This design was run with modified .lib files in place of the original ASAP7 PDK's. Gate delays, capacitances and power were changed (see the excerpt below), so these are not the results of the original ASAP7. The PDK's .lef, .gds and wire RC files are unchanged.

--- config.mk ---
export PLATFORM = asap7
export DESIGN_NAME = ram_fifo_ctrl_flat
export DESIGN_NICKNAME = d
export VERILOG_FILES = /design/src/rtl/ram_fifo_ctrl_pkg.sv /design/src/rtl/ram_fifo_ctrl_if.sv /design/src/rtl/ram_fifo_ctrl_ptr.sv /design/src/rtl/ram_fifo_ctrl.sv /design/src/flat_wrapper.sv
export SDC_FILE = /design/constraint.sdc
export NUM_CORES = 1
export LEC_CHECK = 0
export BC_NLDM_LIB_FILES = /design/modified/asap7sc7p5t_AO_RVT_FF_nldm_211120.lib /design/modified/asap7sc7p5t_INVBUF_RVT_FF_nldm_220122.lib /design/modified/asap7sc7p5t_OA_RVT_FF_nldm_211120.lib /design/modified/asap7sc7p5t_SIMPLE_RVT_FF_nldm_211120.lib /design/modified/asap7sc7p5t_SEQ_RVT_FF_nldm_220123.lib
export BUFFER_PORTS_ARGS = -buffer_cell BUFx2_ASAP7_75t_R
export CORE_MARGIN = 1.5
export CORE_UTILIZATION = 40
export CORNER = BC
export CTS_BUF_LIST = BUFx2_ASAP7_75t_R BUFx4_ASAP7_75t_R BUFx8_ASAP7_75t_R
export CTS_CLUSTER_SIZE = 40
export DETAILED_ROUTE_END_ITERATION = 8
export HOLD_SLACK_MARGIN = 15.0
export PLACE_DENSITY = 0.75
export SYNTH_ARGS = -nofsm -noshare
export SYNTH_HDL_FRONTEND = slang
export SYNTH_SLANG_ARGS = --single-unit
--- constraint.sdc ---
# times in ps, capacitances in fF
create_clock -name clk -period 300 [get_ports clk]
set_clock_uncertainty 10 [all_clocks]
set_input_delay 60 -clock clk [delete_from_list [all_inputs] [get_ports clk]]
set_output_delay 60 -clock clk [all_outputs]
set_load 0.5 [all_outputs]
--- src/rtl/ram_fifo_ctrl_pkg.sv ---
// Shared defaults and width helpers for the RAM-backed FIFO controller.
package ram_ctrl_pkg;

  localparam int DATA_W_DEF   = 4;
  localparam int ADDR_W_DEF   = 8;
  localparam int DEPTH_DEF    = 8;
  localparam int AF_LEVEL_DEF = 6;

  // Occupancy needs to represent 0..depth inclusive, hence depth+1 states.
  function automatic int cnt_w(input int depth);
    return $clog2(depth + 1);
  endfunction

  localparam int CNT_W_DEF = cnt_w(DEPTH_DEF);

endpackage

--- src/rtl/ram_fifo_ctrl_if.sv ---
// Producer/consumer handshake plus the RAM-side port bundle of the FIFO controller.
interface ram_fifo_ctrl_if import ram_ctrl_pkg::*; #(
  parameter int DATA_W = DATA_W_DEF,
  parameter int ADDR_W = ADDR_W_DEF,
  parameter int DEPTH  = DEPTH_DEF
);

  localparam int CNT_W = cnt_w(DEPTH);

  logic              push;
  logic [DATA_W-1:0] push_data;
  logic              pop;
  logic [DATA_W-1:0] pop_data;
  logic              pop_valid;
  logic              clr_err;
  logic              full;
  logic              empty;
  logic              almost_full;
  logic [CNT_W-1:0]  count;
  logic              overflow;
  logic              underflow;
  logic              ram_write_en;
  logic [ADDR_W-1:0] ram_write_addr;
  logic [DATA_W-1:0] ram_write_data;
  logic              ram_read_en;
  logic [ADDR_W-1:0] ram_read_addr;
  logic [DATA_W-1:0] ram_read_data;

  // Environment side: producer, consumer and the RAM's read data.
  modport master (
    output push, push_data, pop, clr_err, ram_read_data,
    input  pop_data, pop_valid, full, empty, almost_full, count,
           overflow, underflow, ram_write_en, ram_write_addr,
           ram_write_data, ram_read_en, ram_read_addr
  );

  // Controller side.
  modport slave (
    input  push, push_data, pop, clr_err, ram_read_data,
    output pop_data, pop_valid, full, empty, almost_full, count,
           overflow, underflow, ram_write_en, ram_write_addr,
           ram_write_data, ram_read_en, ram_read_addr
  );

endinterface

--- src/rtl/ram_fifo_ctrl_ptr.sv ---
// Wrapping FIFO pointer: counts 0..DEPTH-1 and returns to 0, so DEPTH
// need not be a power of two.
module ram_fifo_ptr #(
  parameter int DEPTH = 8
) (
  input  logic                     clk,
  input  logic                     rst,
  input  logic                     advance,
  output logic [$clog2(DEPTH)-1:0] ptr
);

  localparam int PTR_W = $clog2(DEPTH);

  // Step the pointer on each accepted transfer, wrapping at the last entry.
  always_ff @(posedge clk) begin
    if (rst) begin
      ptr <= '0;
    end else if (advance) begin
      ptr <= (ptr == PTR_W'(DEPTH - 1)) ? '0 : ptr + PTR_W'(1);
    end
  end

endmodule

--- src/rtl/ram_fifo_ctrl.sv ---
// FIFO sequencer for an external single-write / single-read RAM with a
// registered one-cycle read. Holds pointers, occupancy and flags only.
module ram_fifo_ctrl import ram_ctrl_pkg::*; #(
  parameter int DATA_W   = DATA_W_DEF,
  parameter int ADDR_W   = ADDR_W_DEF,
  parameter int DEPTH    = DEPTH_DEF,
  parameter int AF_LEVEL = AF_LEVEL_DEF
) (
  input  logic          clk,
  input  logic          rst,
  ram_fifo_ctrl_if.slave bus
);

  localparam int CNT_W = cnt_w(DEPTH);
  localparam int PTR_W = $clog2(DEPTH);

  logic [CNT_W-1:0]  count_q;
  logic [PTR_W-1:0]  wr_ptr;
  logic [PTR_W-1:0]  rd_ptr;
  logic [DATA_W-1:0] rd_data;
  logic              full_w;
  logic              empty_w;
  logic              push_acc;
  logic              pop_acc;
  logic              pop_valid_q;
  logic              overflow_q;
  logic              underflow_q;

  // Flags come from the registered count; accepts never look through a
  // same-cycle transfer, which also keeps the RAM addresses from colliding.
  assign full_w   = (count_q == CNT_W'(DEPTH));
  assign empty_w  = (count_q == '0);
  assign push_acc = bus.push & ~full_w & ~rst;
  assign pop_acc  = bus.pop & ~empty_w & ~rst;

  ram_fifo_ptr #(.DEPTH(DEPTH)) u_wr_ptr (
    .clk     (clk),
    .rst     (rst),
    .advance (push_acc),
    .ptr     (wr_ptr)
  );

  ram_fifo_ptr #(.DEPTH(DEPTH)) u_rd_ptr (
    .clk     (clk),
    .rst     (rst),
    .advance (pop_acc),
    .ptr     (rd_ptr)
  );

  // Occupancy moves only when exactly one side transfers.
  always_ff @(posedge clk) begin
    if (rst) begin
      count_q <= '0;
    end else if (push_acc && !pop_acc) begin
      count_q <= count_q + CNT_W'(1);
    end else if (pop_acc && !push_acc) begin
      count_q <= count_q - CNT_W'(1);
    end
  end

  // Read data returns one cycle after the accepted pop, matching the RAM's
  // registered output; sticky errors let a new error win over a clear.
  always_ff @(posedge clk) begin
    if (rst) begin
      pop_valid_q <= 1'b0;
      overflow_q  <= 1'b0;
      underflow_q <= 1'b0;
    end else begin
      pop_valid_q <= pop_acc;
      if (bus.push && full_w) begin
        overflow_q <= 1'b1;
      end else if (bus.clr_err) begin
        overflow_q <= 1'b0;
      end
      if (bus.pop && empty_w) begin
        underflow_q <= 1'b1;
      end else if (bus.clr_err) begin
        underflow_q <= 1'b0;
      end
    end
  end

  assign rd_data = bus.ram_read_data;

  assign bus.ram_write_en   = push_acc;
  assign bus.ram_write_addr = ADDR_W'(wr_ptr);
  assign bus.ram_write_data = bus.push_data;
  assign bus.ram_read_en    = pop_acc;
  assign bus.ram_read_addr  = ADDR_W'(rd_ptr);

  assign bus.pop_data    = rd_data;
  assign bus.pop_valid   = pop_valid_q;
  assign bus.full        = full_w;
  assign bus.empty       = empty_w;
  assign bus.almost_full = (count_q >= CNT_W'(AF_LEVEL));
  assign bus.count       = count_q;
  assign bus.overflow    = overflow_q;
  assign bus.underflow   = underflow_q;

endmodule

--- src/flat_wrapper.sv ---
// flat-port wrapper written by rule: the top's interface ports become plain ports
module ram_fifo_ctrl_flat import ram_ctrl_pkg::*;
#(
  parameter int DATA_W   = DATA_W_DEF,
  parameter int ADDR_W   = ADDR_W_DEF,
  parameter int DEPTH    = DEPTH_DEF,
  parameter int AF_LEVEL = AF_LEVEL_DEF
)
  (clk, rst, bus_push, bus_push_data, bus_pop, bus_clr_err, bus_ram_read_data, bus_pop_data, bus_pop_valid, bus_full, bus_empty, bus_almost_full, bus_count, bus_overflow, bus_underflow, bus_ram_write_en, bus_ram_write_addr, bus_ram_write_data, bus_ram_read_en, bus_ram_read_addr);
  ram_fifo_ctrl_if #(.DATA_W(DATA_W), .ADDR_W(ADDR_W), .DEPTH(DEPTH)) bus_i ();
  input  logic clk;
  input  logic rst;
  input wire logic [$bits(bus_i.push)-1:0] bus_push;
  input wire logic [$bits(bus_i.push_data)-1:0] bus_push_data;
  input wire logic [$bits(bus_i.pop)-1:0] bus_pop;
  input wire logic [$bits(bus_i.clr_err)-1:0] bus_clr_err;
  input wire logic [$bits(bus_i.ram_read_data)-1:0] bus_ram_read_data;
  output wire logic [$bits(bus_i.pop_data)-1:0] bus_pop_data;
  output wire logic [$bits(bus_i.pop_valid)-1:0] bus_pop_valid;
  output wire logic [$bits(bus_i.full)-1:0] bus_full;
  output wire logic [$bits(bus_i.empty)-1:0] bus_empty;
  output wire logic [$bits(bus_i.almost_full)-1:0] bus_almost_full;
  output wire logic [$bits(bus_i.count)-1:0] bus_count;
  output wire logic [$bits(bus_i.overflow)-1:0] bus_overflow;
  output wire logic [$bits(bus_i.underflow)-1:0] bus_underflow;
  output wire logic [$bits(bus_i.ram_write_en)-1:0] bus_ram_write_en;
  output wire logic [$bits(bus_i.ram_write_addr)-1:0] bus_ram_write_addr;
  output wire logic [$bits(bus_i.ram_write_data)-1:0] bus_ram_write_data;
  output wire logic [$bits(bus_i.ram_read_en)-1:0] bus_ram_read_en;
  output wire logic [$bits(bus_i.ram_read_addr)-1:0] bus_ram_read_addr;
  assign bus_i.push = bus_push;
  assign bus_i.push_data = bus_push_data;
  assign bus_i.pop = bus_pop;
  assign bus_i.clr_err = bus_clr_err;
  assign bus_i.ram_read_data = bus_ram_read_data;
  assign bus_pop_data = bus_i.pop_data;
  assign bus_pop_valid = bus_i.pop_valid;
  assign bus_full = bus_i.full;
  assign bus_empty = bus_i.empty;
  assign bus_almost_full = bus_i.almost_full;
  assign bus_count = bus_i.count;
  assign bus_overflow = bus_i.overflow;
  assign bus_underflow = bus_i.underflow;
  assign bus_ram_write_en = bus_i.ram_write_en;
  assign bus_ram_write_addr = bus_i.ram_write_addr;
  assign bus_ram_write_data = bus_i.ram_write_data;
  assign bus_ram_read_en = bus_i.ram_read_en;
  assign bus_ram_read_addr = bus_i.ram_read_addr;
  ram_fifo_ctrl #(.DATA_W(DATA_W), .ADDR_W(ADDR_W), .DEPTH(DEPTH), .AF_LEVEL(AF_LEVEL)) u_core (.clk(clk), .rst(rst), .bus(bus_i));
endmodule
--- asap7_excerpts/config.mk ---
# From asap7/config.mk (excerpt)
# A value set with ?= is a default, which the design's own settings replace.
export DONT_USE_CELLS          = *x1p*_ASAP7* *xp*_ASAP7*
export DONT_USE_CELLS          += SDF* ICG*
export IO_PLACER_H             ?= M4
export IO_PLACER_V             ?= M5
export PLACE_DENSITY ?= 0.60
export MIN_ROUTING_LAYER       ?= M2
export MIN_CLK_ROUTING_LAYER   ?= M4
export MAX_ROUTING_LAYER       ?= M7
--- asap7_excerpts/tech.lef ---
# From asap7/lef/asap7_tech_1x_201209.lef (excerpt)
LAYER M1
  TYPE ROUTING ;
  DIRECTION VERTICAL ;
  PITCH 0.036 ;
  WIDTH 0.018 ;
END M1
LAYER M2
  TYPE ROUTING ;
  DIRECTION HORIZONTAL ;
  WIDTH 0.018 ;
  PITCH 0.045 0.036 ;
END M2
LAYER M3
  TYPE ROUTING ;
  DIRECTION VERTICAL ;
  PITCH 0.036 ;
  WIDTH 0.018 ;
END M3
LAYER M4
  TYPE ROUTING ;
  DIRECTION HORIZONTAL ;
  PITCH 0.048 ;
  WIDTH 0.024 ;
END M4
LAYER M5
  TYPE ROUTING ;
  DIRECTION VERTICAL ;
  PITCH 0.048 ;
  WIDTH 0.024 ;
END M5
LAYER M6
  TYPE ROUTING ;
  DIRECTION HORIZONTAL ;
  PITCH 0.064 ;
  WIDTH 0.032 ;
END M6
LAYER M7
  TYPE ROUTING ;
  DIRECTION VERTICAL ;
  PITCH 0.064 ;
  WIDTH 0.032 ;
  TYPE ROUTING ;
  DIRECTION VERTICAL ;
END M7
# From asap7/lef/asap7sc7p5t_28_R_1x_220121a.lef (excerpt)
SITE asap7sc7p5t
  CLASS CORE ;
  SIZE 0.054 BY 0.270 ;
END asap7sc7p5t
--- asap7_excerpts/setRC.tcl ---
# From asap7/setRC.tcl (excerpt)
# kohm/um and fF/um, for estimates until the routed wires are extracted.
set_layer_rc -layer M2 -resistance 4.62311E-02 -capacitance 1.84542E-01
set_layer_rc -layer M3 -resistance 3.63251E-02 -capacitance 1.53955E-01
set_layer_rc -layer M4 -resistance 2.03083E-02 -capacitance 1.89434E-01
set_layer_rc -layer M5 -resistance 1.93005E-02 -capacitance 1.71593E-01
set_layer_rc -layer M6 -resistance 1.18619E-02 -capacitance 1.76146E-01
set_layer_rc -layer M7 -resistance 1.25311E-02 -capacitance 1.47030E-01
set_wire_rc -signal -resistance 3.23151E-02 -capacitance 1.73323E-01
set_wire_rc -clock -resistance 5.13971E-02 -capacitance 1.44549E-01
--- asap7_excerpts/modified/cells.lib ---
/* modified .lib (not the original values) */
/* An excerpt, not the whole library; the values are the modified ones that the flow read. Cells:
   for some kinds of gate, the type with the most instances after synthesis of the first run. Some
   cells of the worst setup path after layout of the first run are included. Delay tables are given
   for some arcs of that path, cut to the rows and columns near its slews and loads. Where several
   tables fit an arc's edges, the slowest sets its delay; tables that set no delay on this path are
   left out. Further tables are examples, with their first few index points only. Units and nominal
   conditions, the same in each file, are given once. Other cells, attributes and tables are
   omitted. */
/* /design/modified/asap7sc7p5t_AO_RVT_FF_nldm_211120.lib (modified) */
library (asap7sc7p5t_AO_RVT_FF_nldm_211120) {
  delay_model : table_lookup;
  capacitive_load_unit (1,ff);
  leakage_power_unit : "1pW";
  time_unit : "1ps";
  voltage_unit : "1V";
  nom_voltage : 0.77;
  lu_table_template (delay_template_7x7_x1) {
    variable_1 : input_net_transition;
    variable_2 : total_output_net_capacitance;
  }
  cell (AOI22x1_ASAP7_75t_R) {
    area : 0.1458;
    leakage_power () {
      value : 276.082;
    }
    pin (Y) {
      direction : output;
      function : "(!A1 * !B1) + (!A1 * !B2) + (!A2 * !B1) + (!A2 * !B2)";
      timing () {
        related_pin : "A1";
        timing_sense : negative_unate;
        timing_type : combinational;
        cell_rise (delay_template_7x7_x1) {
          index_1 ("5, 10");
          index_2 ("0.72, 1.44, 2.88");
          values ( \
            "11.7064, 14.1919, 18.9947", \
            "13.7095, 16.183, 21.0626" \
          );
        }
      }
    }
    pin (A1) {
      direction : input;
      capacitance : 1.34278;
    }
    pin (A2) {
      direction : input;
      capacitance : 1.49516;
    }
    pin (B1) {
      direction : input;
      capacitance : 1.23557;
    }
    pin (B2) {
      direction : input;
      capacitance : 1.39839;
    }
  }
}
/* /design/modified/asap7sc7p5t_INVBUF_RVT_FF_nldm_220122.lib (modified) */
library (asap7sc7p5t_INVBUF_RVT_FF_nldm_211120) {
  lu_table_template (delay_template_7x7_x1) {
    variable_1 : input_net_transition;
    variable_2 : total_output_net_capacitance;
  }
  power_lut_template (power_template_7x7_x1) {
    variable_1 : input_transition_time;
    variable_2 : total_output_net_capacitance;
  }
  cell (BUFx2_ASAP7_75t_R) {
    area : 0.0729;
    leakage_power () {
      value : 192.223;
    }
    pin (Y) {
      direction : output;
      function : "A";
      timing () {
        related_pin : "A";
        timing_sense : positive_unate;
        timing_type : combinational;
        cell_rise (delay_template_7x7_x1) {
          index_1 ("5, 10, 20");
          index_2 ("1.44, 2.88, 5.76");
          values ( \
            "13.7313, 16.206, 20.5942", \
            "15.3813, 17.8496, 22.2405", \
            "18.3052, 20.7582, 25.1379" \
          );
        }
      }
      internal_power () {
        related_pin : "A";
        rise_power (power_template_7x7_x1) {
          index_1 ("5, 10");
          index_2 ("1.44, 2.88, 5.76");
          values ( \
            "0.232066, 0.242657, 0.253897", \
            "0.22512, 0.234341, 0.245042" \
          );
        }
      }
    }
    pin (A) {
      direction : input;
      capacitance : 0.588583;
    }
  }
  cell (INVx1_ASAP7_75t_R) {
    area : 0.04374;
    leakage_power () {
      value : 53.4906;
    }
    pin (Y) {
      direction : output;
      function : "!A";
      timing () {
        related_pin : "A";
        timing_sense : negative_unate;
        timing_type : combinational;
        cell_fall (delay_template_7x7_x1) {
          index_1 ("40, 80, 160");
          index_2 ("1.44, 2.88, 5.76");
          values ( \
            "11.8452, 17.0118, 24.7974", \
            "15.0377, 21.8591, 32.4205", \
            "18.7505, 27.9032, 41.7178" \
          );
        }
      }
      internal_power () {
        related_pin : "A";
        rise_power (power_template_7x7_x1) {
          index_1 ("5, 10, 20");
          index_2 ("0.72, 1.44, 2.88");
          values ( \
            "0.220121, 0.226704, 0.232106", \
            "0.211939, 0.215901, 0.219911", \
            "0.214797, 0.216345, 0.217636" \
          );
        }
      }
    }
    pin (A) {
      direction : input;
      capacitance : 0.683716;
    }
  }
}
/* /design/modified/asap7sc7p5t_OA_RVT_FF_nldm_211120.lib (modified) */
library (asap7sc7p5t_OA_RVT_FF_nldm_211120) {
  lu_table_template (delay_template_7x7_x1) {
    variable_1 : input_net_transition;
    variable_2 : total_output_net_capacitance;
  }
  cell (OA211x2_ASAP7_75t_R) {
    area : 0.11664;
    leakage_power () {
      value : 293.353;
    }
    pin (Y) {
      direction : output;
      function : "(A1 * B * C) + (A2 * B * C)";
      timing () {
        related_pin : "A1";
        timing_sense : positive_unate;
        timing_type : combinational;
        cell_rise (delay_template_7x7_x1) {
          index_1 ("5, 10, 20");
          index_2 ("1.44, 2.88");
          values ( \
            "15.1, 17.3499", \
            "16.2074, 18.3826", \
            "18.3394, 20.5675" \
          );
        }
      }
    }
    pin (A1) {
      direction : input;
      capacitance : 0.497873;
    }
    pin (A2) {
      direction : input;
      capacitance : 0.524785;
    }
    pin (B) {
      direction : input;
      capacitance : 0.402056;
    }
    pin (C) {
      direction : input;
      capacitance : 0.41148;
    }
  }
}
/* /design/modified/asap7sc7p5t_SIMPLE_RVT_FF_nldm_211120.lib (modified) */
library (asap7sc7p5t_SIMPLE_RVT_FF_nldm_250407) {
  lu_table_template (delay_template_7x7) {
    variable_1 : input_net_transition;
    variable_2 : total_output_net_capacitance;
  }
  cell (AND2x2_ASAP7_75t_R) {
    area : 0.08748;
    cell_leakage_power : 186.435;
    leakage_power () {
      value : 186.435;
    }
    pin (Y) {
      direction : output;
      function : "(A * B)";
    }
    pin (A) {
      direction : input;
      capacitance : 0.616424;
    }
    pin (B) {
      direction : input;
      capacitance : 0.628942;
    }
  }
  cell (AND3x2_ASAP7_75t_R) {
    area : 0.10206;
    pin (Y) {
      direction : output;
      function : "(A * B * C)";
      timing () {
        related_pin : "C";
        timing_sense : positive_unate;
        timing_type : combinational;
        cell_fall (delay_template_7x7) {
          index_1 ("20, 40, 80");
          index_2 ("1.44, 2.88, 5.76");
          values ( \
            "26.7087, 29.8808, 35.4012", \
            "33.7163, 37.0564, 42.6962", \
            "43.2725, 46.8842, 52.7234" \
          );
        }
      }
    }
    pin (A) {
      direction : input;
      capacitance : 0.712997;
    }
    pin (B) {
      direction : input;
      capacitance : 0.667445;
    }
    pin (C) {
      direction : input;
      capacitance : 0.703615;
    }
  }
  cell (FAx1_ASAP7_75t_R) {
    area : 0.20412;
    cell_leakage_power : 191.968;
    leakage_power () {
      value : 191.968;
    }
    pin (CON) {
      direction : output;
      function : "(!A * !B) + (!A * !CI) + (!B * !CI)";
      timing () {
        related_pin : "A";
        timing_sense : negative_unate;
        timing_type : combinational;
        when : "(B * !CI)";
        cell_rise (delay_template_7x7) {
          index_1 ("10, 20");
          index_2 ("0.72, 1.44");
          values ( \
            "21.7146, 27.0621", \
            "25.2077, 30.555" \
          );
        }
      }
    }
    pin (SN) {
      direction : output;
      function : "(A * B * !CI) + (A * !B * CI) + (!A * B * CI) + (!A * !B * !CI)";
    }
    pin (A) {
      direction : input;
      capacitance : 2.47237;
    }
    pin (B) {
      direction : input;
      capacitance : 2.7128;
    }
    pin (CI) {
      direction : input;
      capacitance : 1.99806;
    }
  }
  cell (NAND2x1_ASAP7_75t_R) {
    area : 0.08748;
    cell_leakage_power : 143.855;
    leakage_power () {
      value : 143.855;
    }
    pin (Y) {
      direction : output;
      function : "(!A) + (!B)";
    }
    pin (A) {
      direction : input;
      capacitance : 0.960292;
    }
    pin (B) {
      direction : input;
      capacitance : 0.961689;
    }
  }
  cell (NAND2x2_ASAP7_75t_R) {
    area : 0.1458;
    pin (Y) {
      direction : output;
      function : "(!A) + (!B)";
      timing () {
        related_pin : "A";
        timing_sense : negative_unate;
        timing_type : combinational;
        cell_fall (delay_template_7x7) {
          index_1 ("20, 40");
          index_2 ("1.44, 2.88, 5.76");
          values ( \
            "9.06602, 11.4009, 15.5046", \
            "10.6137, 13.5896, 18.5201" \
          );
        }
      }
      timing () {
        related_pin : "B";
        timing_sense : negative_unate;
        timing_type : combinational;
        cell_rise (delay_template_7x7) {
          index_1 ("10, 20");
          index_2 ("1.44, 2.88, 5.76");
          values ( \
            "9.50756, 12.0503, 16.8618", \
            "12.2044, 15.5578, 20.9016" \
          );
        }
      }
    }
    pin (A) {
      direction : input;
      capacitance : 1.86819;
    }
    pin (B) {
      direction : input;
      capacitance : 1.97737;
    }
  }
  cell (NOR2x1_ASAP7_75t_R) {
    area : 0.08748;
    cell_leakage_power : 56.8824;
    leakage_power () {
      value : 56.8824;
    }
    pin (Y) {
      direction : output;
      function : "(!A * !B)";
      timing () {
        related_pin : "A";
        timing_sense : negative_unate;
        timing_type : combinational;
        cell_rise (delay_template_7x7) {
          index_1 ("5, 10, 20");
          index_2 ("0.72, 1.44");
          values ( \
            "6.86443, 8.7756", \
            "8.09743, 10.0696", \
            "9.68593, 12.0373" \
          );
        }
      }
    }
    pin (A) {
      direction : input;
      capacitance : 1.24196;
    }
    pin (B) {
      direction : input;
      capacitance : 1.25878;
    }
  }
  cell (OR2x4_ASAP7_75t_R) {
    area : 0.11664;
    cell_leakage_power : 300.075;
    leakage_power () {
      value : 300.075;
    }
    pin (Y) {
      direction : output;
      function : "(A) + (B)";
    }
    pin (A) {
      direction : input;
      capacitance : 0.636048;
    }
    pin (B) {
      direction : input;
      capacitance : 0.634835;
    }
  }
  cell (OR3x1_ASAP7_75t_R) {
    area : 0.08748;
    pin (Y) {
      direction : output;
      function : "(A) + (B) + (C)";
      timing () {
        related_pin : "B";
        timing_sense : positive_unate;
        timing_type : combinational;
        cell_rise (delay_template_7x7) {
          index_1 ("20, 40");
          index_2 ("1.44, 2.88, 5.76, 11.52");
          values ( \
            "22.6926, 28.2197, 38.9193, 60.1013", \
            "26.5461, 32.0814, 42.8385, 64.0735" \
          );
        }
      }
    }
    pin (A) {
      direction : input;
      capacitance : 0.725601;
    }
    pin (B) {
      direction : input;
      capacitance : 0.680638;
    }
    pin (C) {
      direction : input;
      capacitance : 0.717357;
    }
  }
  cell (TIELOx1_ASAP7_75t_R) {
    area : 0.04374;
    cell_leakage_power : 3.7934;
    leakage_power () {
      value : 3.7934;
    }
    pin (L) {
      direction : output;
      function : "0";
    }
  }
  cell (XNOR2x2_ASAP7_75t_R) {
    area : 0.16038;
    cell_leakage_power : 350.409;
    leakage_power () {
      value : 350.409;
    }
    pin (Y) {
      direction : output;
      function : "(A * B) + (!A * !B)";
      timing () {
        related_pin : "A";
        timing_sense : non_unate;
        timing_type : combinational;
        cell_rise (delay_template_7x7) {
          index_1 ("5, 10");
          index_2 ("1.44, 2.88");
          values ( \
            "23.6382, 26.2231", \
            "24.9554, 27.5464" \
          );
        }
      }
    }
    pin (A) {
      direction : input;
      capacitance : 1.39609;
    }
    pin (B) {
      direction : input;
      capacitance : 1.3085;
    }
  }
}
/* /design/modified/asap7sc7p5t_SEQ_RVT_FF_nldm_220123.lib (modified) */
library (asap7sc7p5t_SEQ_RVT_FF_nldm_220123) {
  lu_table_template (delay_template_7x7) {
    variable_1 : input_net_transition;
    variable_2 : total_output_net_capacitance;
  }
  power_lut_template (passive_power_template_7x1) {
    variable_1 : input_transition_time;
  }
  cell (DFFHQNx1_ASAP7_75t_R) {
    area : 0.2916;
    leakage_power () {
      value : 339.071;
    }
    pin (QN) {
      direction : output;
      function : "IQN";
      timing () {
        related_pin : "CLK";
        timing_sense : non_unate;
        timing_type : rising_edge;
        cell_rise (delay_template_7x7) {
          index_1 ("20, 40");
          index_2 ("0.72, 1.44, 2.88");
          values ( \
            "47.7435, 51.9435, 58.8051", \
            "52.4128, 56.6205, 63.4797" \
          );
        }
      }
    }
    pin (CLK) {
      direction : input;
      capacitance : 0.579431;
      internal_power () {
        when : "(!D * !QN)";
        fall_power (passive_power_template_7x1) {
          index_1 ("5, 10, 20");
          values ( \
            "0.540154, 0.535794, 0.531913" \
          );
        }
      }
    }
    pin (D) {
      direction : input;
      capacitance : 0.689698;
    }
    ff (IQN,IQNN) {
      clocked_on : "CLK";
      next_state : "!D";
    }
  }
}
# results with the modified .lib
Cells and area after synthesis of the first run, for the excerpt's cell types --
Instances and area:
- INVx1 | count 21, area of all instances 0.919 sq um
- BUFx2 | count 18, area of all instances 1.312 sq um
- DFFHQNx1 | count 13, area of all instances 3.791 sq um
- NAND2x1 | count 5, area of all instances 0.437 sq um
- XNOR2x2 | count 3, area of all instances 0.481 sq um
- AND2x2 | count 3, area of all instances 0.262 sq um
- NOR2x1 | count 3, area of all instances 0.262 sq um
- OA211x2 | count 2, area of all instances 0.233 sq um
- FAx1 | count 1, area of all instances 0.204 sq um
- AOI22x1 | count 1, area of all instances 0.146 sq um
- NAND2x2 | count 1, area of all instances 0.146 sq um
- OR2x4 | count 1, area of all instances 0.117 sq um
- AND3x2 | count 1, area of all instances 0.102 sq um
- OR3x1 | count 1, area of all instances 0.087 sq um
- TIELOx1 | count 1, area of all instances 0.044 sq um
- other types (18) | count 23, area of all instances 3.003 sq um
- all cells | count 98, area of all instances 11.547 sq um

Cell delays on the worst setup path of the routed design of the first run --
Extracted parasitics: loads include the wires, and delays are computed at the effective capacitance, not at the whole load.
Start of the path: path kind register to register, launch clock arrival 33.2 ps
Arcs:
- DFFHQNx1 | pins CLK->QN, edges rise->rise, wire delay to the input 0.0 ps, input slew 20.5 ps, fanout 2, load capacitance 1.84 fF, arc delay 53.9 ps, output arrival 87.1 ps
- AND4x2 | pins C->Y, edges rise->rise, wire delay to the input 0.2 ps, input slew 25.1 ps, fanout 3, load capacitance 1.93 fF, arc delay 44.3 ps, output arrival 131.6 ps
- OR3x1 | pins B->Y, edges rise->rise, wire delay to the input 0.1 ps, input slew 20.0 ps, fanout 2, load capacitance 2.90 fF, arc delay 28.2 ps, output arrival 159.9 ps
- NAND2x2 | pins A->Y, edges rise->fall, wire delay to the input 0.2 ps, input slew 28.1 ps, fanout 1, load capacitance 2.65 fF, arc delay 11.8 ps, output arrival 171.9 ps
- FAx1 | pins A->CON, edges fall->rise, wire delay to the input 0.2 ps, input slew 14.1 ps, fanout 1, load capacitance 0.83 fF, arc delay 24.0 ps, output arrival 196.1 ps
- INVx1 | pins A->Y, edges rise->fall, wire delay to the input 0.1 ps, input slew 40.1 ps, fanout 2, load capacitance 4.16 fF, arc delay 20.3 ps, output arrival 216.5 ps
- AND3x2 | pins C->Y, edges fall->fall, wire delay to the input 0.3 ps, input slew 27.4 ps, fanout 2, load capacitance 2.01 fF, arc delay 30.5 ps, output arrival 247.4 ps
- OR4x2 | pins B->Y, edges fall->fall, wire delay to the input 0.1 ps, input slew 12.7 ps, fanout 1, load capacitance 2.03 fF, arc delay 45.8 ps, output arrival 293.3 ps
- NAND2x2 | pins B->Y, edges fall->rise, wire delay to the input 0.2 ps, input slew 19.1 ps, fanout 1, load capacitance 0.82 fF, arc delay 10.5 ps, output arrival 304.0 ps
End of the path: arrival time 304.0 ps, required time 314.8 ps, setup slack 10.8 ps

# results with the modified .lib
==> flow_summary.json, run 1 <==
{
  "final-max-slew-violation-count": 0,
  "fin_tns_setup_ps": 0,
  "synth_seq_cells": 13,
  "hold_buffers": 0,
  "syn_area_um2": 11.5,
  "whs_ps": 29.0,
  "cts_tree": "done",
  "htree_num_levels": 1,
  "synth_seq_area_share": 0.328,
  "synth.most_common_cell": "INVx1",
  "first_pass_iters": 2,
  "die_area_um2": 70.1,
  "yosysTopAreaCellShare": 0.328,
  "num_rows": 19,
  "fp.dieW_um": 8.37,
  "crit_required_ps": 315,
  "place_congestion": 0.479,
  "layout_min_cycle_time_ps": 289,
  "ff_latch_area_um2": 3.81,
  "cts_root_buf": "BUFx2",
  "clock_latency_ps": 33,
  "grt_pass1_vias": 766,
  "final_hold_viol_count": 0,
  "fmax_mhz": 3460,
  "core_um2": 27.4,
  "whs_path_depth": 2,
  "start_util": 0.421,
  "synth.area.top_cells": "DFFHQNx1 33%, BUFx2 11%, INVx1 8.0%",
  "synth_common_cells": "21 x INVx1, 18 x BUFx2, 13 x DFFHQNx1",
  "fin_crit_sh": 0.964,
  "antenna_cells": 0,
  "cp_max_fo": 3,
  "p_leak_nw": 18.7,
  "num_vias": 791,
  "grt_overflow": 0,
  "die-height_um": 8.37,
  "num_io_pins": 49,
  "cts_setup_buffers": 0,
  "status": "completed",
  "clk_pin_slew_ps": 21,
  "area_growth_pct": 20.7,
  "grt_setup_unrepaired": "false",
  "cts_buffer_depth": 2,
  "tightest_slew_ps": 40.1,
  "grt_pass1_wl_um": 356,
  "finalWirelength_um": 226,
  "fillers": 151,
  "cts_resized": 0,
  "critPathArrivalTime_ps": 304,
  "nNetsFinal": 134,
  "drc": 0,
  "setup_viol": 0,
  "multiInputGateArea_um2": 5.16,
  "vdd_drop_max_v": 0.00454,
  "synth_cell_types": 33,
  "clock_sinks": 13,
  "synth_top_area_cell": "DFFHQNx1",
  "maxCapViolCount": 0,
  "end_kind": "flip-flop",
  "routedWlPerCell_um": 1.44,
  "grt_usage": 0.0410,
  "io_buffers": 22,
  "synth_cells": 98,
  "powerDensity_nw_per_um2": 14000,
  "syn_avg_cell_area_um2": 0.118,
  "viasPerCell": 5.04,
  "yosysWarnings": 1,
  "ant_nets": 0,
  "cp-start-kind": "flip-flop",
  "ys.flop_type": "DFFHQNx1",
  "dp_cells": 153,
  "min_path_type": "in2reg",
  "slew_headroom": 0.875,
  "path_class": "reg2reg",
  "dp_hpwl_um": 194,
  "cts_buffers": 3,
  "drive_above_1_share": 0.454,
  "grt_max_degree": 9,
  "finalNonFillerCells": 157,
  "synth-async-reset-ratio": 0,
  "reg2reg_depth": 8,
  "drt_iter0_drc": 6
}
worst paths after layout:
path	from	endpoint	slack, ps
min	rst	u_core.u_wr_ptr.ptr[1]	29
max reg2reg	u_core.bus.count[0]	u_core.bus.count[2]	11
max	u_core.bus.count[0]	u_core.bus.count[2]	11
min reg2reg	u_core.bus.overflow	u_core.bus.overflow	46
per-layer routing:
| layer | part of all wire | vias up | wire length, µm | GRT usage |
|---|---|---|---|---|
| M1 | - | 306 | - | - |
| M2 | 0.33 | 394 | 75 | 0.0768 |
| M3 | 0.42 | 51 | 96 | 0.0751 |
| M4 | 0.12 | 40 | 27 | 0.0191 |
| M5 | 0.12 | 0 | 26 | 0.0321 |
| M6 | 0 | 0 | 0 | 0 |
| M7 | 0 | - | 0 | 0 |
registers in the layout (all words and copies together), names as in the netlist:
register              flops
u_core.bus.overflow       1
u_core.bus.pop_valid      1
u_core.u_rd_ptr.ptr       3
u_core.bus.underflow      1
u_core.u_wr_ptr.ptr       3
u_core.bus.count          4
area by class of cell:
class,instances,share of cell area
Multi-Input combinational cell,42,0.370
Tap cell,38,0.0795
Timing Repair Buffer,29,0.159
Sequential cell,13,0.273
Inverter,21,0.0659
Tie cell,10,0.0314
Clock buffer,4,0.0209
worst max-delay path: stages (launching register included):
cell and delay [ps]:
DFFHQNx1 54, AND4x2 44, OR3x1 28, NAND2x2 12, FAx1 24, INVx1 20, AND3x2 31, OR4x2 46
NAND2x2 11
where the power goes:
group          internal (mW)  total (mW)  switching (mW)  leakage (nW)
clock network         0.0183      0.0418          0.0235         0.384
registers             0.0588      0.0637         0.00493          4.87
logic                 0.0452      0.0897          0.0445          13.5
total                  0.122       0.195          0.0729          18.7
cells in the final DEF (no fill, tap or decap), drive strengths merged:
cell and count:
XOR2 1, OA21 2, OAI21 1, INV 21, AND3 4, AND4 1
XNOR2 4, AO22 1, FA 1, NAND3 1, BUF 33, OR3 2
NOR3 2, AO21 1, DFFHQN 13, AOI21 1, NAND2 6, AND2 5
OA211 2, OR2 1, OR5 1, TIELO 10, NOR2 3, OR4 1
AOI22 1
kinds of logic (layout without fill, tap and decap cells):
| family | Yosys count | after routing | share of synthesized area |
|---|---|---|---|
| AOI/OAI and AO/OA | 9 | 9 | 0.0896 |
| DFF | 13 | 13 | 0.328 |
| other | 1 | 10 | 0.00379 |
| adders and majority gates | 1 | 1 | 0.0177 |
| xor gates and xnor gates | 5 | 5 | 0.0720 |
| and+or+nand+nor | 27 | 27 | 0.263 |
| buffers and inverters | 42 | 54 | 0.226 |
per-stage QoR:
step / instance area (µm²) / util / total power [mW] / setup slack, ps
after global routing: 13.9 / 0.508 / 0.204 / 1.55
after detailed placement: 13.6 / 0.498 / 0.156 / 7.06
after CTS: 13.9 / 0.508 / 0.197 / 11.7
final: 13.9 / 0.508 / 0.195 / 10.8
after floorplan: 12.0 / - / 0.135 / -14.1
after global placement: 13.6 / 0.498 / 0.155 / 13.1
Note: power is estimated with default switching activity, not from simulation.
==> run 2: changes to the inputs <==
- RECOVER_POWER: not set -> 100
# results with the modified .lib
==> flow_summary.json, run 2 (synthesis gave the netlist of run 1 again) <==
{
  "status": "completed",
  "cts_tree": "done",
  "cts_setup_buffers": 0,
  "cts_root_buf": "BUFx2",
  "slew_headroom": 0.870,
  "place_ws_ps": 7.06,
  "die-height_um": 8.37,
  "layout_setup_ws_ps": 11.2,
  "cp-start-kind": "flip-flop",
  "p_leak_nw": 18.2,
  "die_area_um2": 70.1,
  "clock_sinks": 13,
  "crit_family": "simple AND/OR/NAND/NOR gates",
  "finalWirelength_um": 226,
  "viasPerCell": 5.05,
  "path_cells": "AND4x2 > OR3x1 > NAND2x2 > FAx1 > INVx1 > AND3x2 > OR4x2 > NAND2x2",
  "grt_max_degree": 9,
  "final-max-slew-violation-count": 0,
  "whs_ps": 28.8,
  "critPathArrivalTime_ps": 304,
  "finalNonFillerCells": 157,
  "fmax_mhz": 3460,
  "crit_required_ps": 315,
  "crit_slowest_cell": "DFFHQNx1",
  "layout_min_cycle_time_ps": 289,
  "cts_resized": 0,
  "crit_buf_inv": 1,
  "nNetsFinal": 134,
  "cts_buffer_depth": 2,
  "fillers": 150,
  "drive_above_1_share": 0.454,
  "multiInputGateArea_um2": 5.16,
  "finish.utilization": 0.505,
  "num_rows": 19,
  "num_vias": 793,
  "cpMostUsedCell": "NAND2x2",
  "ff_latch_area_um2": 3.81,
  "first_pass_iters": 2,
  "hold_buffers": 0,
  "slowest_delay_ps": 54,
  "cts_buffers": 3,
  "final_common_cell": "BUFx2",
  "drc": 0,
  "grt_pass1_wl_um": 356,
  "io_buffers": 22,
  "start_util": 0.421,
  "routedWlPerCell_um": 1.44,
  "tightest_slew_ps": 41.7,
  "clk_pin_slew_ps": 21,
  "dp_cells": 153,
  "largest_reg_flops": 4,
  "antenna_cells": 0,
  "top_layer_used": "M5",
  "grt_usage": 0.0410,
  "cp_max_fo": 3,
  "htree_num_levels": 1,
  "powerDensity_nw_per_um2": 13900,
  "core_um2": 27.4,
  "clock_latency_ps": 33,
  "grt_overflow": 0,
  "power.total_mw": 0.193,
  "num_io_pins": 49,
  "end_kind": "flip-flop",
  "fin_crit_sh": 0.963,
  "maxCapViolCount": 0,
  "dp_hpwl_um": 194,
  "setup_viol": 0,
  "layout_common_cells": "32 x BUFx2, 21 x INVx1, 12 x DFFHQNx1, 10 x TIELOx1, 4 x NAND2x1",
  "final_hold_viol_count": 0,
  "wl_m4_um": 26,
  "path_class": "reg2reg",
  "grt_setup_unrepaired": "false",
  "fp.dieW_um": 8.37,
  "ant_nets": 0,
  "place_congestion": 0.479,
  "grt_pass1_vias": 766,
  "min_path_type": "in2reg",
  "area_growth_pct": 20.0,
  "vdd_drop_max_v": 0.00451,
  "wirelength_m2_um": 76,
  "m3_length_um": 96,
  "drt_iter0_drc": 6
}
==> run 2: changes by cell type in the layout (fill, tap and decap cells not counted) <==
| cell | change |
|---|---|
| BUFx2 | +6 |
| BUFx3 | -6 |
==> run 2: final timing paths <==
kind,startpoint,to,slack [ps],depth (start not counted)
min,rst,u_core.u_wr_ptr.ptr[1],29,2
min reg2reg,u_core.bus.overflow,u_core.bus.overflow,46,3
max,u_core.bus.count[0],u_core.bus.count[2],11,8
max reg2reg,u_core.bus.count[0],u_core.bus.count[2],11,8
==> run 2: power breakdown <==
group / switching (mW) / internal (mW) / total, mW
clock network: 0.0236 / 0.0183 / 0.0418
logic: 0.0445 / 0.0431 / 0.0876
registers: 0.00478 / 0.0588 / 0.0636
total: 0.0729 / 0.120 / 0.193
==> run 2: per-layer routing <==
metal	global-route usage	vias up
M1	-	306
M6	0	0
M7	0	-
M2	0.0768	394
M4	0.0191	40
M3	0.0751	53
M5	0.0321	0
==> run 2: final cells by class <==
| type | count | area share |
|---|---|---|
| Clock buffer | 4 | 0.0211 |
| Tie cell | 10 | 0.0316 |
| Multi-Input combinational cell | 42 | 0.373 |
| Sequential cell | 13 | 0.275 |
| Tap cell | 38 | 0.0800 |
| Inverter | 21 | 0.0663 |
| Timing Repair Buffer | 29 | 0.154 |
==> run 2: through the flow <==
| step | cell area [µm²] | TNS (ps) |
|---|---|---|
| 3_3_place_gp | 13.6 | 0 |
| 6_report | 13.9 | 0 |
| 4_1_cts | 13.9 | 0 |
| 3_5_place_dp | 13.6 | 0 |
| 5_1_grt | 13.9 | 0 |
| 2_1_floorplan | 12.0 | -14.1 |
==> run 2: worst reg2reg max path: stages (launching register included) <==
cell      delay (ps)
DFFHQNx1          54
AND4x2            45
OR3x1             28
NAND2x2           12
FAx1              24
INVx1             20
AND3x2            31
OR4x2             46
NAND2x2           11
==> run 3: changes to the inputs <==
- CTS_BUF_LIST: BUFx2_ASAP7_75t_R BUFx4_ASAP7_75t_R BUFx8_ASAP7_75t_R -> BUFx4_ASAP7_75t_R BUFx8_ASAP7_75t_R BUFx16f_ASAP7_75t_R
# results with the modified .lib
==> flow_summary.json, run 3 (synthesis gave the netlist of run 1 again) <==
{
  "final_area_um2": 14.0,
  "status": "completed",
  "crit_required_ps": 230,
  "place_area_um2": 13.6,
  "worstHoldEndpoint": "u_core.bus.overflow",
  "slew_headroom": 0.870,
  "die_area_um2": 70.1,
  "routedWlPerCell_um": 1.45,
  "grt_overflow": 0,
  "first_pass_iters": 2,
  "r2r_slack_ps": 13,
  "end_kind": "output port",
  "fin_crit_sh": 0.974,
  "cts_resized": 0,
  "cts_tree": "done",
  "reg2reg_depth": 8,
  "die-height_um": 8.37,
  "wirelength_m2_um": 76,
  "grt_pass1_wl_um": 356,
  "cp_max_fo": 8,
  "nNetsFinal": 134,
  "cp-start-kind": "flip-flop",
  "whs_path_depth": 2,
  "clock_sinks": 13,
  "clock_latency_ps": 40,
  "cpMostUsedCell": "BUFx2",
  "cts_setup_buffers": 0,
  "cts_buffer_depth": 2,
  "hold_path_startpoint": "rst",
  "vdd_drop_max_v": 0.00503,
  "cts_buffers": 3,
  "r2r-end": "u_core.bus.count[2]",
  "tightest_slew_ps": 41.5,
  "drive_above_1_share": 0.454,
  "path_class": "reg2out",
  "antenna_cells": 0,
  "hold_buffers": 0,
  "power.total_mw": 0.208,
  "m3_length_um": 97,
  "drt_iter0_drc": 3,
  "final-max-slew-violation-count": 0,
  "min_path_type": "in2reg",
  "slowest_delay_ps": 52,
  "clk_pin_slew_ps": 15,
  "dp_hpwl_um": 194,
  "grt_max_degree": 9,
  "path_cells": "AND4x2 > OR3x1 > BUFx2 > INVx1 > BUFx2",
  "layout_common_cells": "28 x BUFx2, 21 x INVx1, 12 x DFFHQNx1, 10 x TIELOx1",
  "area_growth_pct": 21.0,
  "reg2reg_from": "u_core.bus.count[0]",
  "crit_slowest_cell": "DFFHQNx1",
  "grt_setup_unrepaired": "false",
  "grt_usage": 0.0410,
  "p_leak_nw": 18.5,
  "layout_min_cycle_time_ps": 292,
  "place_congestion": 0.479,
  "critPathArrivalTime_ps": 222,
  "final_common_cell": "BUFx2",
  "setup_viol": 0,
  "final_hold_viol_count": 0,
  "grt_pass1_vias": 766,
  "core_um2": 27.4,
  "num_io_pins": 49,
  "num_vias": 798,
  "maxCapViolCount": 0,
  "powerDensity_nw_per_um2": 14900,
  "viasPerCell": 5.08,
  "cts_root_buf": "BUFx4",
  "start_util": 0.421,
  "fmax_mhz": 3420,
  "htree_num_levels": 1,
  "ant_nets": 0,
  "fp.dieW_um": 8.37,
  "wl_m4_um": 26,
  "io_buffers": 22,
  "finalWirelength_um": 227,
  "largest_reg_flops": 4,
  "num_rows": 19,
  "drc": 0,
  "finish.utilization": 0.509
}
run 3: changes by cell type in the layout (fill, tap and decap cells not counted):
cell / delta
BUFx2: -4
BUFx4: +4
run 3: final cells by class:
cell class                 instances  area [µm²]
tie                               10       0.437
multi-input combinational         42        5.16
tap                               38        1.11
sequential                        13        3.81
timing repair buffer              29        2.13
fill                             151        13.5
clock buffer                       4       0.408
inverter                          21       0.919
run 3: metal layers:
layer / GRT usage / vias to the layer above / share of wire
M2: 0.0768 / 400 / 0.33
M5: 0.0321 / 0 / 0.11
M1: - / 306 / -
M4: 0.0191 / 40 / 0.11
M6: 0 / 0 / 0
M7: 0 / - / 0
M3: 0.0751 / 52 / 0.43
run 3: worst max-delay path by stage:
stage | start | to | slack, ps | cells after the start
6_report | u_core.bus.count[1] | bus_ram_read_en | 8 | 5
5_1_grt | u_core.bus.count[2] | bus_ram_read_en | 3 | 5
3_5_place_dp | u_core.bus.count[2] | u_core.bus.count[2] | 7 | 8
4_1_cts | u_core.bus.count[2] | u_core.bus.count[2] | 13 | 8
2_1_floorplan | u_core.bus.count[1] | u_core.bus.count[2] | -14 | 9
3_3_place_gp | u_core.bus.count[2] | u_core.bus.count[2] | 13 | 8
run 3: through the flow:
| step | cells | hold slack (ps) | TNS [ps] | setup WS (ps) |
|---|---|---|---|---|
| after floorplan | 107 | 43.5 | -14.1 | -14.1 |
| after global placement | 153 | 44.9 | 0 | 13.1 |
| after detailed placement | 153 | 45.8 | 0 | 7.06 |
| after CTS | 157 | 24.6 | 0 | 12.6 |
| after global routing | 157 | 25.9 | 0 | 3.32 |
| final | 157 | 24.4 | 0 | 7.66 |
run 3: power breakdown:
group / leakage (nW) / internal, mW / switching, mW
clock network: 0.673 / 0.0327 / 0.0237
registers: 4.87 / 0.0591 / 0.00479
logic: 13.0 / 0.0431 / 0.0446
run 3: worst max-delay path, delay by kind of cell (launching register included):
family / cells / cell delay [ps]
AND/OR/NAND/NOR: 2 / 73
flip-flops: 1 / 52
buffers and inverters: 3 / 55
